<file path="src/rtl/pipe_hazard_ctrl.sv">
// Central stall/flush sequencer for the 5-stage pipeline registers.
// Resolves memwait > mul/div > branch > load-use and counts cycles with pc_en=0.
module pipe_hazard_ctrl #(
    parameter int MUL_LAT = 4,
    parameter int DIV_LAT = 32,
    parameter int CNT_W   = 6,
    parameter int PERF_W  = 32
) (
    input  logic              clk,
    input  logic              rst_n,
    input  logic [4:0]        id_rs,
    input  logic [4:0]        id_rt,
    input  logic              id_uses_rs,
    input  logic              id_uses_rt,
    input  logic              ex_mem_read,
    input  logic [4:0]        ex_dest,
    input  logic              ex_muldiv,
    input  logic              ex_is_div,
    input  logic              ex_branch_taken,
    input  logic              mem_access,
    input  logic              mem_ready,
    output logic              pc_en,
    output logic              if_id_en,
    output logic              id_ex_en,
    output logic              ex_mem_en,
    output logic              mem_wb_en,
    output logic              if_id_flush,
    output logic              id_ex_flush,
    output logic              ex_mem_flush,
    output logic              mem_wb_flush,
    output logic              muldiv_busy,
    output logic              muldiv_done,
    output logic [PERF_W-1:0] stall_cycles
);

    typedef enum logic {IDLE = 1'b0, BUSY = 1'b1} state_t;

    localparam logic [CNT_W-1:0] MUL_L = CNT_W'(MUL_LAT);
    localparam logic [CNT_W-1:0] DIV_L = CNT_W'(DIV_LAT);
    localparam logic [CNT_W-1:0] ONE   = CNT_W'(1);
    localparam logic [CNT_W-1:0] TWO   = CNT_W'(2);

    state_t           state, state_nxt;
    logic [CNT_W-1:0] cnt, cnt_nxt;
    logic [CNT_W-1:0] lat;
    logic             memwait;
    logic             md_start;
    logic             md_stall;
    logic             md_fin;
    logic             load_use;

    assign memwait  = mem_access & ~mem_ready;
    assign lat      = ex_is_div ? DIV_L : MUL_L;
    assign md_start = (state == IDLE) & ex_muldiv & ~memwait;
    // The countdown starts at L-2 so the op holds EX for exactly L non-waiting cycles.
    assign md_stall = (md_start & (lat != ONE)) |
                      ((state == BUSY) & ~memwait & (cnt != '0));
    assign md_fin   = (md_start & (lat == ONE)) |
                      ((state == BUSY) & ~memwait & (cnt == '0));
    assign load_use = ex_mem_read & (ex_dest != 5'd0) &
                      ((id_uses_rs & (id_rs == ex_dest)) |
                       (id_uses_rt & (id_rt == ex_dest)));

    always_ff @(posedge clk) begin
        if (!rst_n) begin
            state        <= IDLE;
            cnt          <= '0;
            stall_cycles <= '0;
        end else begin
            state <= state_nxt;
            cnt   <= cnt_nxt;
            if (!pc_en && (stall_cycles != '1))
                stall_cycles <= stall_cycles + PERF_W'(1);
        end
    end

    always_comb begin
        state_nxt = state;
        cnt_nxt   = cnt;
        if (md_start && (lat != ONE)) begin
            state_nxt = BUSY;
            cnt_nxt   = lat - TWO;
        end else if ((state == BUSY) && !memwait) begin
            if (cnt != '0)
                cnt_nxt = cnt - ONE;
            else
                state_nxt = IDLE;
        end
    end

    always_comb begin
        pc_en        = 1'b1;
        if_id_en     = 1'b1;
        id_ex_en     = 1'b1;
        ex_mem_en    = 1'b1;
        mem_wb_en    = 1'b1;
        if_id_flush  = 1'b0;
        id_ex_flush  = 1'b0;
        ex_mem_flush = 1'b0;
        mem_wb_flush = 1'b0;
        muldiv_busy  = (state == BUSY);
        muldiv_done  = 1'b0;
        if (!rst_n) begin
            if_id_flush  = 1'b1;
            id_ex_flush  = 1'b1;
            ex_mem_flush = 1'b1;
            mem_wb_flush = 1'b1;
            muldiv_busy  = 1'b0;
        end else if (memwait) begin
            pc_en        = 1'b0;
            if_id_en     = 1'b0;
            id_ex_en     = 1'b0;
            ex_mem_en    = 1'b0;
            mem_wb_flush = 1'b1;
        end else begin
            muldiv_done = md_fin;
            if (md_stall) begin
                pc_en        = 1'b0;
                if_id_en     = 1'b0;
                id_ex_en     = 1'b0;
                ex_mem_flush = 1'b1;
            end else if (ex_branch_taken) begin
                // The ID instruction is squashed, so any load-use on it is moot.
                if_id_flush = 1'b1;
                id_ex_flush = 1'b1;
            end else if (load_use) begin
                pc_en       = 1'b0;
                if_id_en    = 1'b0;
                id_ex_flush = 1'b1;
            end
        end
    end

endmodule

</file>
<file path="config.mk">
export PLATFORM = asap7
export DESIGN_NAME = pipe_hazard_ctrl
export DESIGN_NICKNAME = d
export VERILOG_FILES = /design/src/rtl/pipe_hazard_ctrl.sv
export SDC_FILE = /design/constraint.sdc
export NUM_CORES = 1
export LEC_CHECK = 0
export BUFFER_PORTS_ARGS = -buffer_cell BUFx2_ASAP7_75t_R
export CAP_MARGIN = 5
export CORE_ASPECT_RATIO = 1.25
export CORE_MARGIN = 1
export CORE_UTILIZATION = 60
export CORNER = BC
export CTS_BUF_LIST = BUFx8_ASAP7_75t_R
export DETAILED_ROUTE_END_ITERATION = 10
export PLACE_DENSITY = 0.95
export SLEW_MARGIN = 40
export SYNTH_ARGS = -nofsm -noshare
export SYNTH_HDL_FRONTEND = slang
export SYNTH_SLANG_ARGS = --single-unit
</file>
<file path="constraint.sdc">
# times in ps, capacitances in fF
create_clock -name clk -period 480 [get_ports clk]
set_clock_uncertainty 5 [all_clocks]
set_input_delay 96 -clock clk [delete_from_list [all_inputs] [get_ports clk]]
set_output_delay 96 -clock clk [all_outputs]
set_load 2 [all_outputs]
</file>
<file path="asap7_excerpts/config.mk">
# Excerpt of asap7/config.mk
# The design's config.mk overrides what is set with ?=.
export DONT_USE_CELLS          = *x1p*_ASAP7* *xp*_ASAP7*
export DONT_USE_CELLS          += SDF* ICG*
export MIN_ROUTING_LAYER       ?= M2
export MIN_CLK_ROUTING_LAYER   ?= M4
export MAX_ROUTING_LAYER       ?= M7
</file>
<file path="asap7_excerpts/tech.lef">
# Excerpt of asap7/lef/asap7_tech_1x_201209.lef
LAYER M2
  TYPE ROUTING ;
  DIRECTION HORIZONTAL ;
  WIDTH 0.018 ;
  PITCH 0.045 0.036 ;
END M2
LAYER M3
  TYPE ROUTING ;
  DIRECTION VERTICAL ;
  PITCH 0.036 ;
  WIDTH 0.018 ;
END M3
LAYER M4
  TYPE ROUTING ;
  DIRECTION HORIZONTAL ;
  PITCH 0.048 ;
  WIDTH 0.024 ;
END M4
LAYER M5
  TYPE ROUTING ;
  DIRECTION VERTICAL ;
  PITCH 0.048 ;
  WIDTH 0.024 ;
END M5
LAYER M6
  TYPE ROUTING ;
  DIRECTION HORIZONTAL ;
  PITCH 0.064 ;
  WIDTH 0.032 ;
END M6
LAYER M7
  TYPE ROUTING ;
  DIRECTION VERTICAL ;
  PITCH 0.064 ;
  WIDTH 0.032 ;
  TYPE ROUTING ;
  DIRECTION VERTICAL ;
END M7
# Excerpt of asap7/lef/asap7sc7p5t_28_R_1x_220121a.lef
SITE asap7sc7p5t
  CLASS CORE ;
  SIZE 0.054 BY 0.270 ;
END asap7sc7p5t
</file>
<file path="asap7_excerpts/setRC.tcl">
# Excerpt of asap7/setRC.tcl
# kohm/um and fF/um, for estimates until the routed wires are extracted.
set_layer_rc -layer M2 -resistance 4.62311E-02 -capacitance 1.84542E-01
set_layer_rc -layer M3 -resistance 3.63251E-02 -capacitance 1.53955E-01
set_layer_rc -layer M4 -resistance 2.03083E-02 -capacitance 1.89434E-01
set_layer_rc -layer M5 -resistance 1.93005E-02 -capacitance 1.71593E-01
set_layer_rc -layer M6 -resistance 1.18619E-02 -capacitance 1.76146E-01
set_layer_rc -layer M7 -resistance 1.25311E-02 -capacitance 1.47030E-01
set_wire_rc -signal -resistance 3.23151E-02 -capacitance 1.73323E-01
set_wire_rc -clock -resistance 5.13971E-02 -capacitance 1.44549E-01
</file>
<file path="asap7_excerpts/cells.lib">
/* Excerpt of the cell library that the flow read, with its values unchanged. Cells: for some kinds
   of gate, the type with the most total area after synthesis (run 1). It also covers part of the
   worst setup path after layout (run 1). Delay tables are given for some arcs of that path, cut to
   the rows and columns near its slews and loads. Of an arc's conditions, only those that set its
   delay on the path are kept. Further tables are examples, with their first few index points only.
   All files have the units and conditions of the first. Other cells, attributes and tables are
   omitted. */
/* asap7/lib/NLDM/asap7sc7p5t_AO_RVT_FF_nldm_211120.lib.gz */
library (asap7sc7p5t_AO_RVT_FF_nldm_211120) {
  delay_model : table_lookup;
  capacitive_load_unit (1,ff);
  leakage_power_unit : "1pW";
  time_unit : "1ps";
  voltage_unit : "1V";
  input_threshold_pct_fall : 50;
  input_threshold_pct_rise : 50;
  nom_temperature : 0;
  nom_voltage : 0.77;
  output_threshold_pct_fall : 50;
  output_threshold_pct_rise : 50;
  slew_lower_threshold_pct_fall : 10;
  slew_lower_threshold_pct_rise : 10;
  slew_upper_threshold_pct_fall : 90;
  slew_upper_threshold_pct_rise : 90;
  operating_conditions (PVT_0P77V_0C) {
    process : 1;
    temperature : 0;
    voltage : 0.77;
  }
  lu_table_template (delay_template_7x7_x1) {
    variable_1 : input_net_transition;
    variable_2 : total_output_net_capacitance;
  }
  cell (AO22x2_ASAP7_75t_R) {
    area : 0.1458;
    pin (Y) {
      direction : output;
      function : "(A1 * A2) + (B1 * B2)";
      max_capacitance : 92.16;
      timing () {
        related_pin : "B1";
        timing_sense : positive_unate;
        timing_type : combinational;
        when : "(!A1 * A2 * B2)";
        cell_fall (delay_template_7x7_x1) {
          index_1 ("20, 40, 80");
          index_2 ("1.44, 2.88");
          values ( \
            "23.4499, 25.9572", \
            "28.9483, 31.5174", \
            "36.6608, 39.3609" \
          );
        }
      }
    }
    pin (A1) {
      direction : input;
      capacitance : 0.572704;
      rise_capacitance : 0.572704;
      fall_capacitance : 0.572347;
    }
    pin (A2) {
      direction : input;
      capacitance : 0.622443;
      rise_capacitance : 0.615006;
      fall_capacitance : 0.622443;
    }
    pin (B1) {
      direction : input;
      capacitance : 0.609381;
      rise_capacitance : 0.609381;
      fall_capacitance : 0.601837;
    }
    pin (B2) {
      direction : input;
      capacitance : 0.648766;
      rise_capacitance : 0.648766;
      fall_capacitance : 0.64873;
    }
  }
  cell (AO32x1_ASAP7_75t_R) {
    area : 0.11664;
    pin (Y) {
      direction : output;
      function : "(A1 * A2 * A3) + (B1 * B2)";
      max_capacitance : 46.08;
      timing () {
        related_pin : "B2";
        timing_sense : positive_unate;
        timing_type : combinational;
        when : "(A1 * A2 * !A3 * B1)";
        cell_fall (delay_template_7x7_x1) {
          index_1 ("5, 10, 20");
          index_2 ("2.88, 5.76, 11.52");
          values ( \
            "27.5459, 34.786, 48.3803", \
            "28.9608, 36.2063, 49.8099", \
            "32.1009, 39.3443, 52.9414" \
          );
        }
      }
    }
    pin (A1) {
      direction : input;
      capacitance : 0.555933;
      rise_capacitance : 0.551033;
      fall_capacitance : 0.555933;
    }
    pin (A2) {
      direction : input;
      capacitance : 0.469737;
      rise_capacitance : 0.469737;
      fall_capacitance : 0.466388;
    }
    pin (A3) {
      direction : input;
      capacitance : 0.517448;
      rise_capacitance : 0.517448;
      fall_capacitance : 0.513832;
    }
    pin (B1) {
      direction : input;
      capacitance : 0.485909;
      rise_capacitance : 0.485159;
      fall_capacitance : 0.485909;
    }
    pin (B2) {
      direction : input;
      capacitance : 0.443089;
      rise_capacitance : 0.443089;
      fall_capacitance : 0.437955;
    }
  }
}
/* asap7/lib/NLDM/asap7sc7p5t_INVBUF_RVT_FF_nldm_220122.lib.gz */
library (asap7sc7p5t_INVBUF_RVT_FF_nldm_211120) {
  lu_table_template (delay_template_7x7_x1) {
    variable_1 : input_net_transition;
    variable_2 : total_output_net_capacitance;
  }
  cell (BUFx2_ASAP7_75t_R) {
    area : 0.0729;
    pin (Y) {
      direction : output;
      function : "A";
      max_capacitance : 92.16;
      timing () {
        related_pin : "A";
        timing_sense : positive_unate;
        timing_type : combinational;
        cell_rise (delay_template_7x7_x1) {
          index_1 ("5, 10, 20, 40, 80, 160");
          index_2 ("1.44, 2.88, 5.76");
          values ( \
            "12.833, 15.1458, 19.2469", \
            "14.375, 16.6819, 20.7855", \
            "17.1077, 19.4002, 23.4934", \
            "20.8177, 23.184, 27.2907", \
            "25.6039, 28.1015, 32.3042", \
            "31.6728, 34.398, 38.8072" \
          );
        }
      }
    }
    pin (A) {
      direction : input;
      capacitance : 0.577042;
      rise_capacitance : 0.577042;
      fall_capacitance : 0.576706;
    }
  }
  cell (INVx1_ASAP7_75t_R) {
    area : 0.04374;
    leakage_power () {
      value : 32.6162;
    }
    pin (Y) {
      direction : output;
      function : "!A";
      max_capacitance : 46.08;
    }
    pin (A) {
      direction : input;
      capacitance : 0.683716;
      rise_capacitance : 0.683678;
      fall_capacitance : 0.683716;
    }
  }
  cell (INVx2_ASAP7_75t_R) {
    area : 0.05832;
    pin (Y) {
      direction : output;
      function : "!A";
      max_capacitance : 92.16;
      timing () {
        related_pin : "A";
        timing_sense : negative_unate;
        timing_type : combinational;
        cell_rise (delay_template_7x7_x1) {
          index_1 ("10, 20");
          index_2 ("11.52, 23.04");
          values ( \
            "19.9639, 35.1223", \
            "23.4689, 38.5453" \
          );
        }
      }
    }
    pin (A) {
      direction : input;
      capacitance : 1.32045;
      rise_capacitance : 1.31949;
      fall_capacitance : 1.32045;
    }
  }
}
/* asap7/lib/NLDM/asap7sc7p5t_OA_RVT_FF_nldm_211120.lib.gz */
library (asap7sc7p5t_OA_RVT_FF_nldm_211120) {
  cell (OA21x2_ASAP7_75t_R) {
    area : 0.10206;
    leakage_power () {
      value : 118.393;
    }
    pin (Y) {
      direction : output;
      function : "(A1 * B) + (A2 * B)";
      max_capacitance : 92.16;
    }
    pin (A1) {
      direction : input;
      capacitance : 0.618357;
      rise_capacitance : 0.61012;
      fall_capacitance : 0.618357;
    }
    pin (A2) {
      direction : input;
      capacitance : 0.64849;
      rise_capacitance : 0.64849;
      fall_capacitance : 0.648421;
    }
    pin (B) {
      direction : input;
      capacitance : 0.636321;
      rise_capacitance : 0.636321;
      fall_capacitance : 0.629252;
    }
  }
}
/* asap7/lib/NLDM/asap7sc7p5t_SIMPLE_RVT_FF_nldm_211120.lib.gz */
library (asap7sc7p5t_SIMPLE_RVT_FF_nldm_250407) {
  lu_table_template (delay_template_7x7) {
    variable_1 : input_net_transition;
    variable_2 : total_output_net_capacitance;
  }
  cell (AND2x2_ASAP7_75t_R) {
    area : 0.08748;
    pin (Y) {
      direction : output;
      function : "(A * B)";
      max_capacitance : 92.16;
      timing () {
        related_pin : "B";
        timing_sense : positive_unate;
        timing_type : combinational;
        cell_fall (delay_template_7x7) {
          index_1 ("5, 10");
          index_2 ("1.44, 2.88, 5.76");
          values ( \
            "13.9294, 16.1726, 19.993", \
            "15.5715, 17.8149, 21.6388" \
          );
        }
      }
    }
    pin (A) {
      direction : input;
      capacitance : 0.565527;
      rise_capacitance : 0.565527;
      fall_capacitance : 0.554236;
    }
    pin (B) {
      direction : input;
      capacitance : 0.577011;
      rise_capacitance : 0.576139;
      fall_capacitance : 0.577011;
    }
  }
  cell (XNOR2x2_ASAP7_75t_R) {
    area : 0.16038;
    pin (Y) {
      direction : output;
      function : "(A * B) + (!A * !B)";
      max_capacitance : 92.16;
      timing () {
        related_pin : "A";
        timing_sense : negative_unate;
        timing_type : combinational;
        when : "!B";
        cell_fall (delay_template_7x7) {
          index_1 ("5, 10, 20, 40");
          index_2 ("1.44, 2.88");
          values ( \
            "24.3923, 26.9705", \
            "25.8455, 28.4222", \
            "28.2334, 30.7988", \
            "31.4746, 34.0404" \
          );
        }
      }
    }
    pin (A) {
      direction : input;
      capacitance : 1.08224;
      rise_capacitance : 1.07583;
      fall_capacitance : 1.08224;
    }
    pin (B) {
      direction : input;
      capacitance : 1.01434;
      rise_capacitance : 1.01434;
      fall_capacitance : 0.918217;
    }
  }
}
/* asap7/lib/NLDM/asap7sc7p5t_SEQ_RVT_FF_nldm_220123.lib */
library (asap7sc7p5t_SEQ_RVT_FF_nldm_220123) {
  power_lut_template (passive_power_template_7x1) {
    variable_1 : input_transition_time;
  }
  cell (DFFHQNx1_ASAP7_75t_R) {
    area : 0.2916;
    leakage_power () {
      value : 150.698;
    }
    pin (QN) {
      direction : output;
      function : "IQN";
      max_capacitance : 46.08;
    }
    pin (CLK) {
      direction : input;
      capacitance : 0.52201;
      rise_capacitance : 0.517449;
      fall_capacitance : 0.52201;
      internal_power () {
        when : "(!D * !QN)";
        fall_power (passive_power_template_7x1) {
          index_1 ("5, 10");
          values ( \
            "0.729938, 0.724046" \
          );
        }
      }
    }
    pin (D) {
      direction : input;
      capacitance : 0.62135;
      rise_capacitance : 0.62135;
      fall_capacitance : 0.619256;
    }
    ff (IQN,IQNN) {
      clocked_on : "CLK";
      next_state : "!D";
    }
  }
}
</file>
== The excerpt's cells in the synthesized netlist (run 1) ==
Cells by type
  DFFHQNx1: number 39, area 11.372 sq um
  INVx1: number 46, area 2.012 sq um
  OA21x2: number 19, area 1.939 sq um
  AND2x2: number 21, area 1.837 sq um
  XNOR2x2: number 11, area 1.764 sq um
  BUFx2: number 10, area 0.729 sq um
  AO22x2: number 1, area 0.146 sq um
  AO32x1: number 1, area 0.117 sq um
  INVx2: number 1, area 0.058 sq um
  other types (25): number 160, area 16.548 sq um
  all cells: number 309, area 36.523 sq um

== Cell delays on the worst setup path of the routed design (run 1) ==
Extracted parasitics: loads include the wires, and delays are computed at the effective capacitance, not at the whole load.
Start of the path
  kind: input -> output
  input arrival: 96.0 ps
Arcs
  BUFx2: arc A->Y, transitions rise->rise, wire delay to the input 0.1 ps, input slew 0.2 ps, fanout 3, load capacitance 3.04 fF, cell delay 13.8 ps, arrival at the output 109.8 ps
  XNOR2x2: arc A->Y, transitions rise->fall, wire delay to the input 0.2 ps, input slew 12.3 ps, fanout 1, load capacitance 0.64 fF, cell delay 25.0 ps, arrival at the output 135.0 ps
  AND2x2: arc B->Y, transitions fall->fall, wire delay to the input 0.0 ps, input slew 6.5 ps, fanout 1, load capacitance 0.49 fF, cell delay 12.9 ps, arrival at the output 148.0 ps
  AO32x1: arc B2->Y, transitions fall->fall, wire delay to the input 0.0 ps, input slew 5.0 ps, fanout 4, load capacitance 3.52 fF, cell delay 29.0 ps, arrival at the output 177.1 ps
  AO22x2: arc B1->Y, transitions fall->fall, wire delay to the input 0.3 ps, input slew 22.6 ps, fanout 2, load capacitance 2.11 fF, cell delay 25.3 ps, arrival at the output 202.6 ps
  INVx2: arc A->Y, transitions fall->rise, wire delay to the input 0.1 ps, input slew 11.7 ps, fanout 16, load capacitance 12.43 fF, cell delay 20.4 ps, arrival at the output 223.2 ps
  BUFx2: arc A->Y, transitions rise->rise, wire delay to the input 3.3 ps, input slew 42.4 ps, fanout 1, load capacitance 2.15 fF, cell delay 22.2 ps, arrival at the output 248.7 ps
At the end point
  arrival time: 248.9 ps
  required time: 379.0 ps
  setup slack: 130.1 ps

==> flow_summary.yaml, run 1 <==
sta:
  rsz0062_at_grt: "no"
  fin_crit_sh: 0.729
  final.setup.tns_ps: 0
  setup_viol: 0
  clock.fmax_ghz: 2.86
  worst_pin_slew_ps: 111
  slew_headroom: 0.653
  period_minus_slack_ps: 350
  hold_violations: 0
  setup_ws_ps: 130
  slew_viol_final: 0
clock_tree:
  cts_tree: "built"
  root_buffer: "BUFx8"
  postCtsHoldBufs: 0
  cts_setup_buffers: 0
  h-tree-depth: 2
  clock_latency_ps: 36
  cts_buffers: 5
  clk_pin_slew_worst_paths_ps: 12
  cts-resized-gates: 0
  clockBufferDepth: 2
  clock-sinks: 39
yosys:
  synth-async-reset-ratio: 0
  yosys.area.top_type_share: 0.311
  ys_seq_elements: 39
  ys_seq_area_frac: 0.311
  synth_most_common_cell: "INVx1"
  synth_top_area_cell: "DFFHQNx1"
  synthesis.nets: 334
  netlist_area_um2: 36.5
  netlist_top_cells_area: "DFFHQNx1 (31%), INVx1 (5.5%), OA21x2 (5.3%), AO21x1 (5.3%), AND2x2 (5.0%)"
  yosysWarnings: 1
  post_synth_num_cell_types: 34
  netlist_top_cells_count: "INVx1 (46), DFFHQNx1 (39), AO21x1 (22)"
  syn_inst: 309
  yosys_most_used_dff: "DFFHQNx1"
  syn_area_per_cell_um2: 0.118
finish:
  final_util: 0.730
  syn_to_final_growth_pct: 19.4
  area.sequential_um2: 11.4
  final_nets: 397
  fin_area_um2: 43.6
  multiInputGateArea_um2: 22.1
  drive_gt1_frac: 0.424
  nFillCells: 311
  antenna_cells: 0
floorplanning:
  coreArea_um2: 59.7
  die_h_um: 10.7
  dieArea_um2: 96.3
  rows: 32
  die_w_um: 8.98
  start_util: 0.612
  num_io_pins: 68
global_route:
  grt_pass1_vias: 2958
  grt_pass1_wl_um: 1210
  grt_start_max_net_pins: 42
  grt_use_total: 0.0958
  overflow: 0
power_and_ir_drop:
  intPower_uw: 217
  leakagePower_uw: 0.0282
  pwr-share-clk: 0.347
  power_density_nw_per_um2: 6750
  switchingPower_uw: 77.5
  pwr-share-comb: 0.208
  pwr-share-seq: 0.445
  peakVddDrop_uv: 1980
  switching_share: 0.263
routing:
  first_pass_iters: 2
  routed_wl_um: 725
  drc: 0
  avgViaCountPerCell: 6.76
  routedWlPerCell_um: 1.66
  num_vias: 2952
  m3_length_um: 364
  wirelength_m2_um: 247
  highest_layer: "M5"
  wl_m4_um: 92
  drtAntennaViolNets: 0
  drt_iter0_markers: 47
setup_path:
  start_kind: "input pin"
  r2r-start: "stall_cycles[15]"
  rr_endpoint: "stall_cycles[13]"
  cp-endpoint: "if_id_en"
  critical_path_peak_fanout: 16
  rr_worst_depth: 6
  startpoint: "ex_dest[3]"
  rrSetupSlack_ps: 223
  cp.required_ps: 379
  critPathArrivalTime_ps: 249
  critical_path_class: "input pin to output port"
  worst_setup_path_end_kind: "output port"
job:
  cap_violations: 0
placed_design:
  dp_hpwl_um: 562
  portBuffers: 66
  place_ws_ps: 133
  placed_area_um2: 42.4
  gp_congestion: 0.539
outcome:
  status: "complete, no violations"
hold_path:
  holdPathStages: 1
  hold_class: "flop to flop"
routing by layer:
layer / up-vias / GRT usage
M1: 1203 / -
M2: 1530 / 0.189
M3: 191 / 0.205
M4: 28 / 0.0497
M5: 0 / 0.0217
M6: 0 / 0
M7: - / 0
worst min path at each step:
stage	start	end	slack (ps)
6_report	stall_cycles[31]	stall_cycles[31]	38
5_1_grt	stall_cycles[31]	stall_cycles[31]	40
4_1_cts	stall_cycles[31]	stall_cycles[31]	38
3_5_place_dp	stall_cycles[31]	stall_cycles[31]	38
3_3_place_gp	stall_cycles[31]	stall_cycles[31]	37
2_1_floorplan	stall_cycles[31]	stall_cycles[31]	36
sequential cells by signal (all words and copies together), names as in the netlist:
register and flops:
stall_cycles 32, cnt 6, state 1
per-stage QoR:
step           instances  hold WS (ps)  power, uW
2_1_floorplan        309          36.0        184
3_3_place_gp         429          37.4        195
3_5_place_dp         429          37.8        196
4_1_cts              437          38.1        295
5_1_grt              437          39.6        301
6_report             437          38.1        294
cell families after synthesis:
kind of cell	share of synthesized area
compound gates	0.226
xor+xnor	0.0483
buf+inv	0.0830
flops	0.311
other cells	0.00120
simple gates	0.330
cell type report:
cell class / instances / area share
tie: 1 / 0.00100
timing repair buffer: 68 / 0.114
multi-input combinational: 210 / 0.506
inverter: 47 / 0.0475
clock inverter: 2 / 0.00301
tap: 64 / 0.0428
sequential: 39 / 0.261
clock buffer: 6 / 0.0241
critical path, stage by stage:
cell and delay, ps:
BUFx2 14, XNOR2x2 25, AND2x2 13, AO32x1 29, AO22x2 25, INVx2 20, BUFx2 22
layout by cell type (no fill, tap or decap), drive strengths merged, types with 13 or more instances in the layout:
| master | synthesis | routed |
|---|---|---|
| AO21 | 23 | 23 |
| OR3 | 20 | 20 |
| OA211 | 14 | 14 |
| NAND2 | 13 | 13 |
| AND3 | 20 | 20 |
| BUF | 12 | 74 |
| AND2 | 22 | 22 |
| OA21 | 19 | 19 |
| INV | 47 | 49 |
| DFFHQN | 39 | 39 |
power groups by stage:
stage               Clock, uW  Combinational, uW  Sequential [uW]
detailed placement          0               61.3              135
finish                    102               61.2              131
global placement            0               60.2              135
global route              106               63.7              131
floorplan                   0               49.8              134
CTS                       102               61.3              131
Power figures use the tool's default switching activity.
==> run 2, diff against run 1 <==
--- a/config.mk
+++ b/config.mk
@@ -5,15 +5,16 @@
 export SDC_FILE = /design/constraint.sdc
 export NUM_CORES = 1
 export LEC_CHECK = 0
+export ABC_AREA = 1
 export BUFFER_PORTS_ARGS = -buffer_cell BUFx2_ASAP7_75t_R
 export CAP_MARGIN = 5
 export CORE_ASPECT_RATIO = 1.25
 export CORE_MARGIN = 1
-export CORE_UTILIZATION = 60
+export CORE_UTILIZATION = 52
 export CORNER = BC
 export CTS_BUF_LIST = BUFx8_ASAP7_75t_R
 export DETAILED_ROUTE_END_ITERATION = 10
-export PLACE_DENSITY = 0.95
+export PLACE_DENSITY = 0.88
 export SLEW_MARGIN = 40
 export SYNTH_ARGS = -nofsm -noshare
 export SYNTH_HDL_FRONTEND = slang
==> constraint.sdc (replaced) <==
# times in ps, capacitances in fF
create_clock -name clk -period 310 [get_ports clk]
set_clock_uncertainty 5 [all_clocks]
set_input_delay 62 -clock clk [delete_from_list [all_inputs] [get_ports clk]]
set_output_delay 62 -clock clk [all_outputs]
set_load 2 [all_outputs]
==> run 2 against run 1 <==
Net effect:
- sequential power grew 60%
- first-iteration DRC count shrank 19%
- combinational power grew 110%
- register-to-register slack lost 160 ps
- critical endpoint is now id_ex_flush
==> flow_summary.yaml, run 2 <==
sta:
  slew_headroom: 0.699
  period_minus_slack_ps: 288
  clock.fmax_ghz: 3.47
  setup_viol: 0
  final.setup.tns_ps: 0
  rsz0062_at_grt: "no"
  hold_violations: 0
  worst_pin_slew_ps: 96.4
  slew_viol_final: 0
  fin_crit_sh: 0.929
hold_path:
  holdPathEnd: "stall_cycles[30]"
  hold_class: "flop to flop"
  min_from: "stall_cycles[30]"
  holdPathStages: 3
global_route:
  grt_use_total: 0.0815
  use_m3: 0.176
  overflow: 0
  grt.busiest_layer: "M3"
  grt_pass1_vias: 3198
  grt_pass1_wl_um: 1380
  grt_start_max_net_pins: 29
  m4_usage: 0.0369
  use_m2: 0.161
yosys:
  netlist_area_um2: 45.3
  synth_top_area_cell: "DFFHQNx1"
  netlist_top_cells_area: "DFFHQNx1 (25%), XOR2x2 (9.9%), AOI21x1 (9.5%), NAND2x1 (9.1%), OAI21x1 (9.0%)"
  netlist_top_cells_count: "INVx1 (47), NAND2x1 (47), NOR2x1 (44)"
  synth-async-reset-ratio: 0
  syn_area_per_cell_um2: 0.120
  post_synth_num_cell_types: 29
  syn_inst: 379
  ys_seq_elements: 39
  synthesis.nets: 404
  yosysWarnings: 1
  yosys.area.top_type_share: 0.251
  ys_seq_area_frac: 0.251
  yosys_most_used_dff: "DFFHQNx1"
power_and_ir_drop:
  intPower_uw: 346
  p_total_uw: 492
  switching_share: 0.297
  pwr-share-seq: 0.426
  leakagePower_uw: 0.0331
  pwr-share-comb: 0.263
  pwr-share-clk: 0.311
  peakVddDrop_uv: 3050
  power_density_nw_per_um2: 9340
  switchingPower_uw: 146
finish:
  top_register: "stall_cycles"
  final_cells: 520
  antenna_cells: 0
  largest_reg_flops: 32
  drive_gt1_frac: 0.347
  final_nets: 469
  syn_to_final_growth_pct: 16.2
  final_common_cell: "BUFx2"
  final_cell_mix: "BUFx2 (66), INVx1 (47), NAND2x1 (47), NOR2x1 (44), DFFHQNx1 (39)"
  top_regs: "stall_cycles: 32 flops, cnt: 6 flops, state: 1 flops"
clock_tree:
  h-tree-depth: 2
  cts_buffers: 5
  clock-sinks: 39
  cts_setup_buffers: 0
  root_buffer: "BUFx8"
  cts_tree: "built"
  postCtsHoldBufs: 0
  clockBufferDepth: 2
  clk_pin_slew_worst_paths_ps: 11
  cts-resized-gates: 0
  clock_latency_ps: 36
placed_design:
  dp_hpwl_um: 651
  gp_congestion: 0.556
  dpl.cell_count: 513
  portBuffers: 66
routing:
  routed_wl_um: 808
  routedWlPerCell_um: 1.55
  drc: 0
  drtAntennaViolNets: 0
  num_vias: 3150
  first_pass_iters: 3
  avgViaCountPerCell: 6.06
  drt_iter0_markers: 38
setup_path:
  rr_worst_depth: 9
  critical_path_peak_fanout: 6
  rr_endpoint: "stall_cycles[4]"
  worst_setup_path_end_kind: "output port"
  critical_path_class: "input pin to output port"
  start_kind: "input pin"
  cp.required_ps: 243
  critPathArrivalTime_ps: 221
  r2r-start: "cnt[2]"
  rrSetupSlack_ps: 67
  startpoint: "mem_ready"
floorplanning:
  start_util: 0.531
  num_io_pins: 68
  die_h_um: 12.4
  dieArea_um2: 129
  coreArea_um2: 85.3
  rows: 38
  die_w_um: 10.4
outcome:
  status: "complete, no violations"
job:
  cap_violations: 0
==> run 2: changes by cell type in the layout (fill, tap and decap cells not counted), sizes merged, moves of 13 or more <==
cell | previous run | this run
AOI21 | 8 | 37
AO21 | 23 | 10
XOR2 | 0 | 28
NAND2 | 13 | 54
OR3 | 20 | 0
OAI21 | 0 | 35
NOR2 | 11 | 48
OA21 | 19 | 5
==> run 2: worst max path at each step <==
stage,end,slack (ps),depth (start not counted)
floorplan,pc_en,30,11
global placement,id_ex_flush,25,12
detailed placement,id_ex_flush,23,12
CTS,id_ex_flush,22,12
global route,id_ex_flush,14,12
finish,id_ex_flush,22,12
==> run 2: area by class of cell <==
cell class | instances | area (um2)
multi-input cells | 272 | 30.1
inverters | 51 | 2.29
repair buffers | 74 | 5.57
fillers | 470 | 32.7
clock inverters | 1 | 0.0583
clock buffers | 6 | 1.05
tie cells | 1 | 0.0437
flip-flops and latches | 39 | 11.4
well taps | 76 | 2.22
==> run 2: worst max-delay path, cell delays in order <==
cell and delay, ps:
BUFx2 11, INVx2 6, NAND2x2 12, INVx2 12
NOR2x2 12, INVx1 10, NOR2x1 15, NOR2x2 17
AOI21x1 17, NOR2x1 12, AO21x1 17, BUFx2 15
==> run 2: metrics by stage <==
| step | utilization | hold slack (ps) | worst slack [ps] | cell area [um2] |
|---|---|---|---|---|
| after floorplan | - | 44.7 | 29.5 | 45.3 |
| after global placement | 0.604 | 44.7 | 25.4 | 51.6 |
| after detailed placement | 0.604 | 45.1 | 23.0 | 51.6 |
| after CTS | 0.617 | 45.6 | 22.3 | 52.7 |
| after global routing | 0.617 | 47.8 | 14.1 | 52.7 |
| final | 0.617 | 45.7 | 22.1 | 52.7 |
==> run 2: power by group through the flow <==
| stage | clock network [uW] | logic, uW | registers [uW] |
|---|---|---|---|
| after floorplan | 0 | 109 | 215 |
| after detailed placement | 0 | 130 | 215 |
| final | 153 | 129 | 210 |
| after global placement | 0 | 128 | 215 |
| after CTS | 155 | 130 | 210 |
| after global routing | 161 | 135 | 210 |
==> run 2: kinds of logic after synthesis <==
logic type / synth area share
AO/OA/AOI/OAI: 0.233
flip-flops: 0.251
XOR/XNOR: 0.110
AND/OR/NAND/NOR: 0.321
buffers and inverters: 0.0849
other: 0.000965
==> run 2: layer usage <==
layer / up-vias / wire length, um
M7: - / 0
M2: 1646 / 289
M6: 0 / 0
M1: 1326 / -
M4: 25 / 88
M5: 0 / 20
M3: 153 / 410
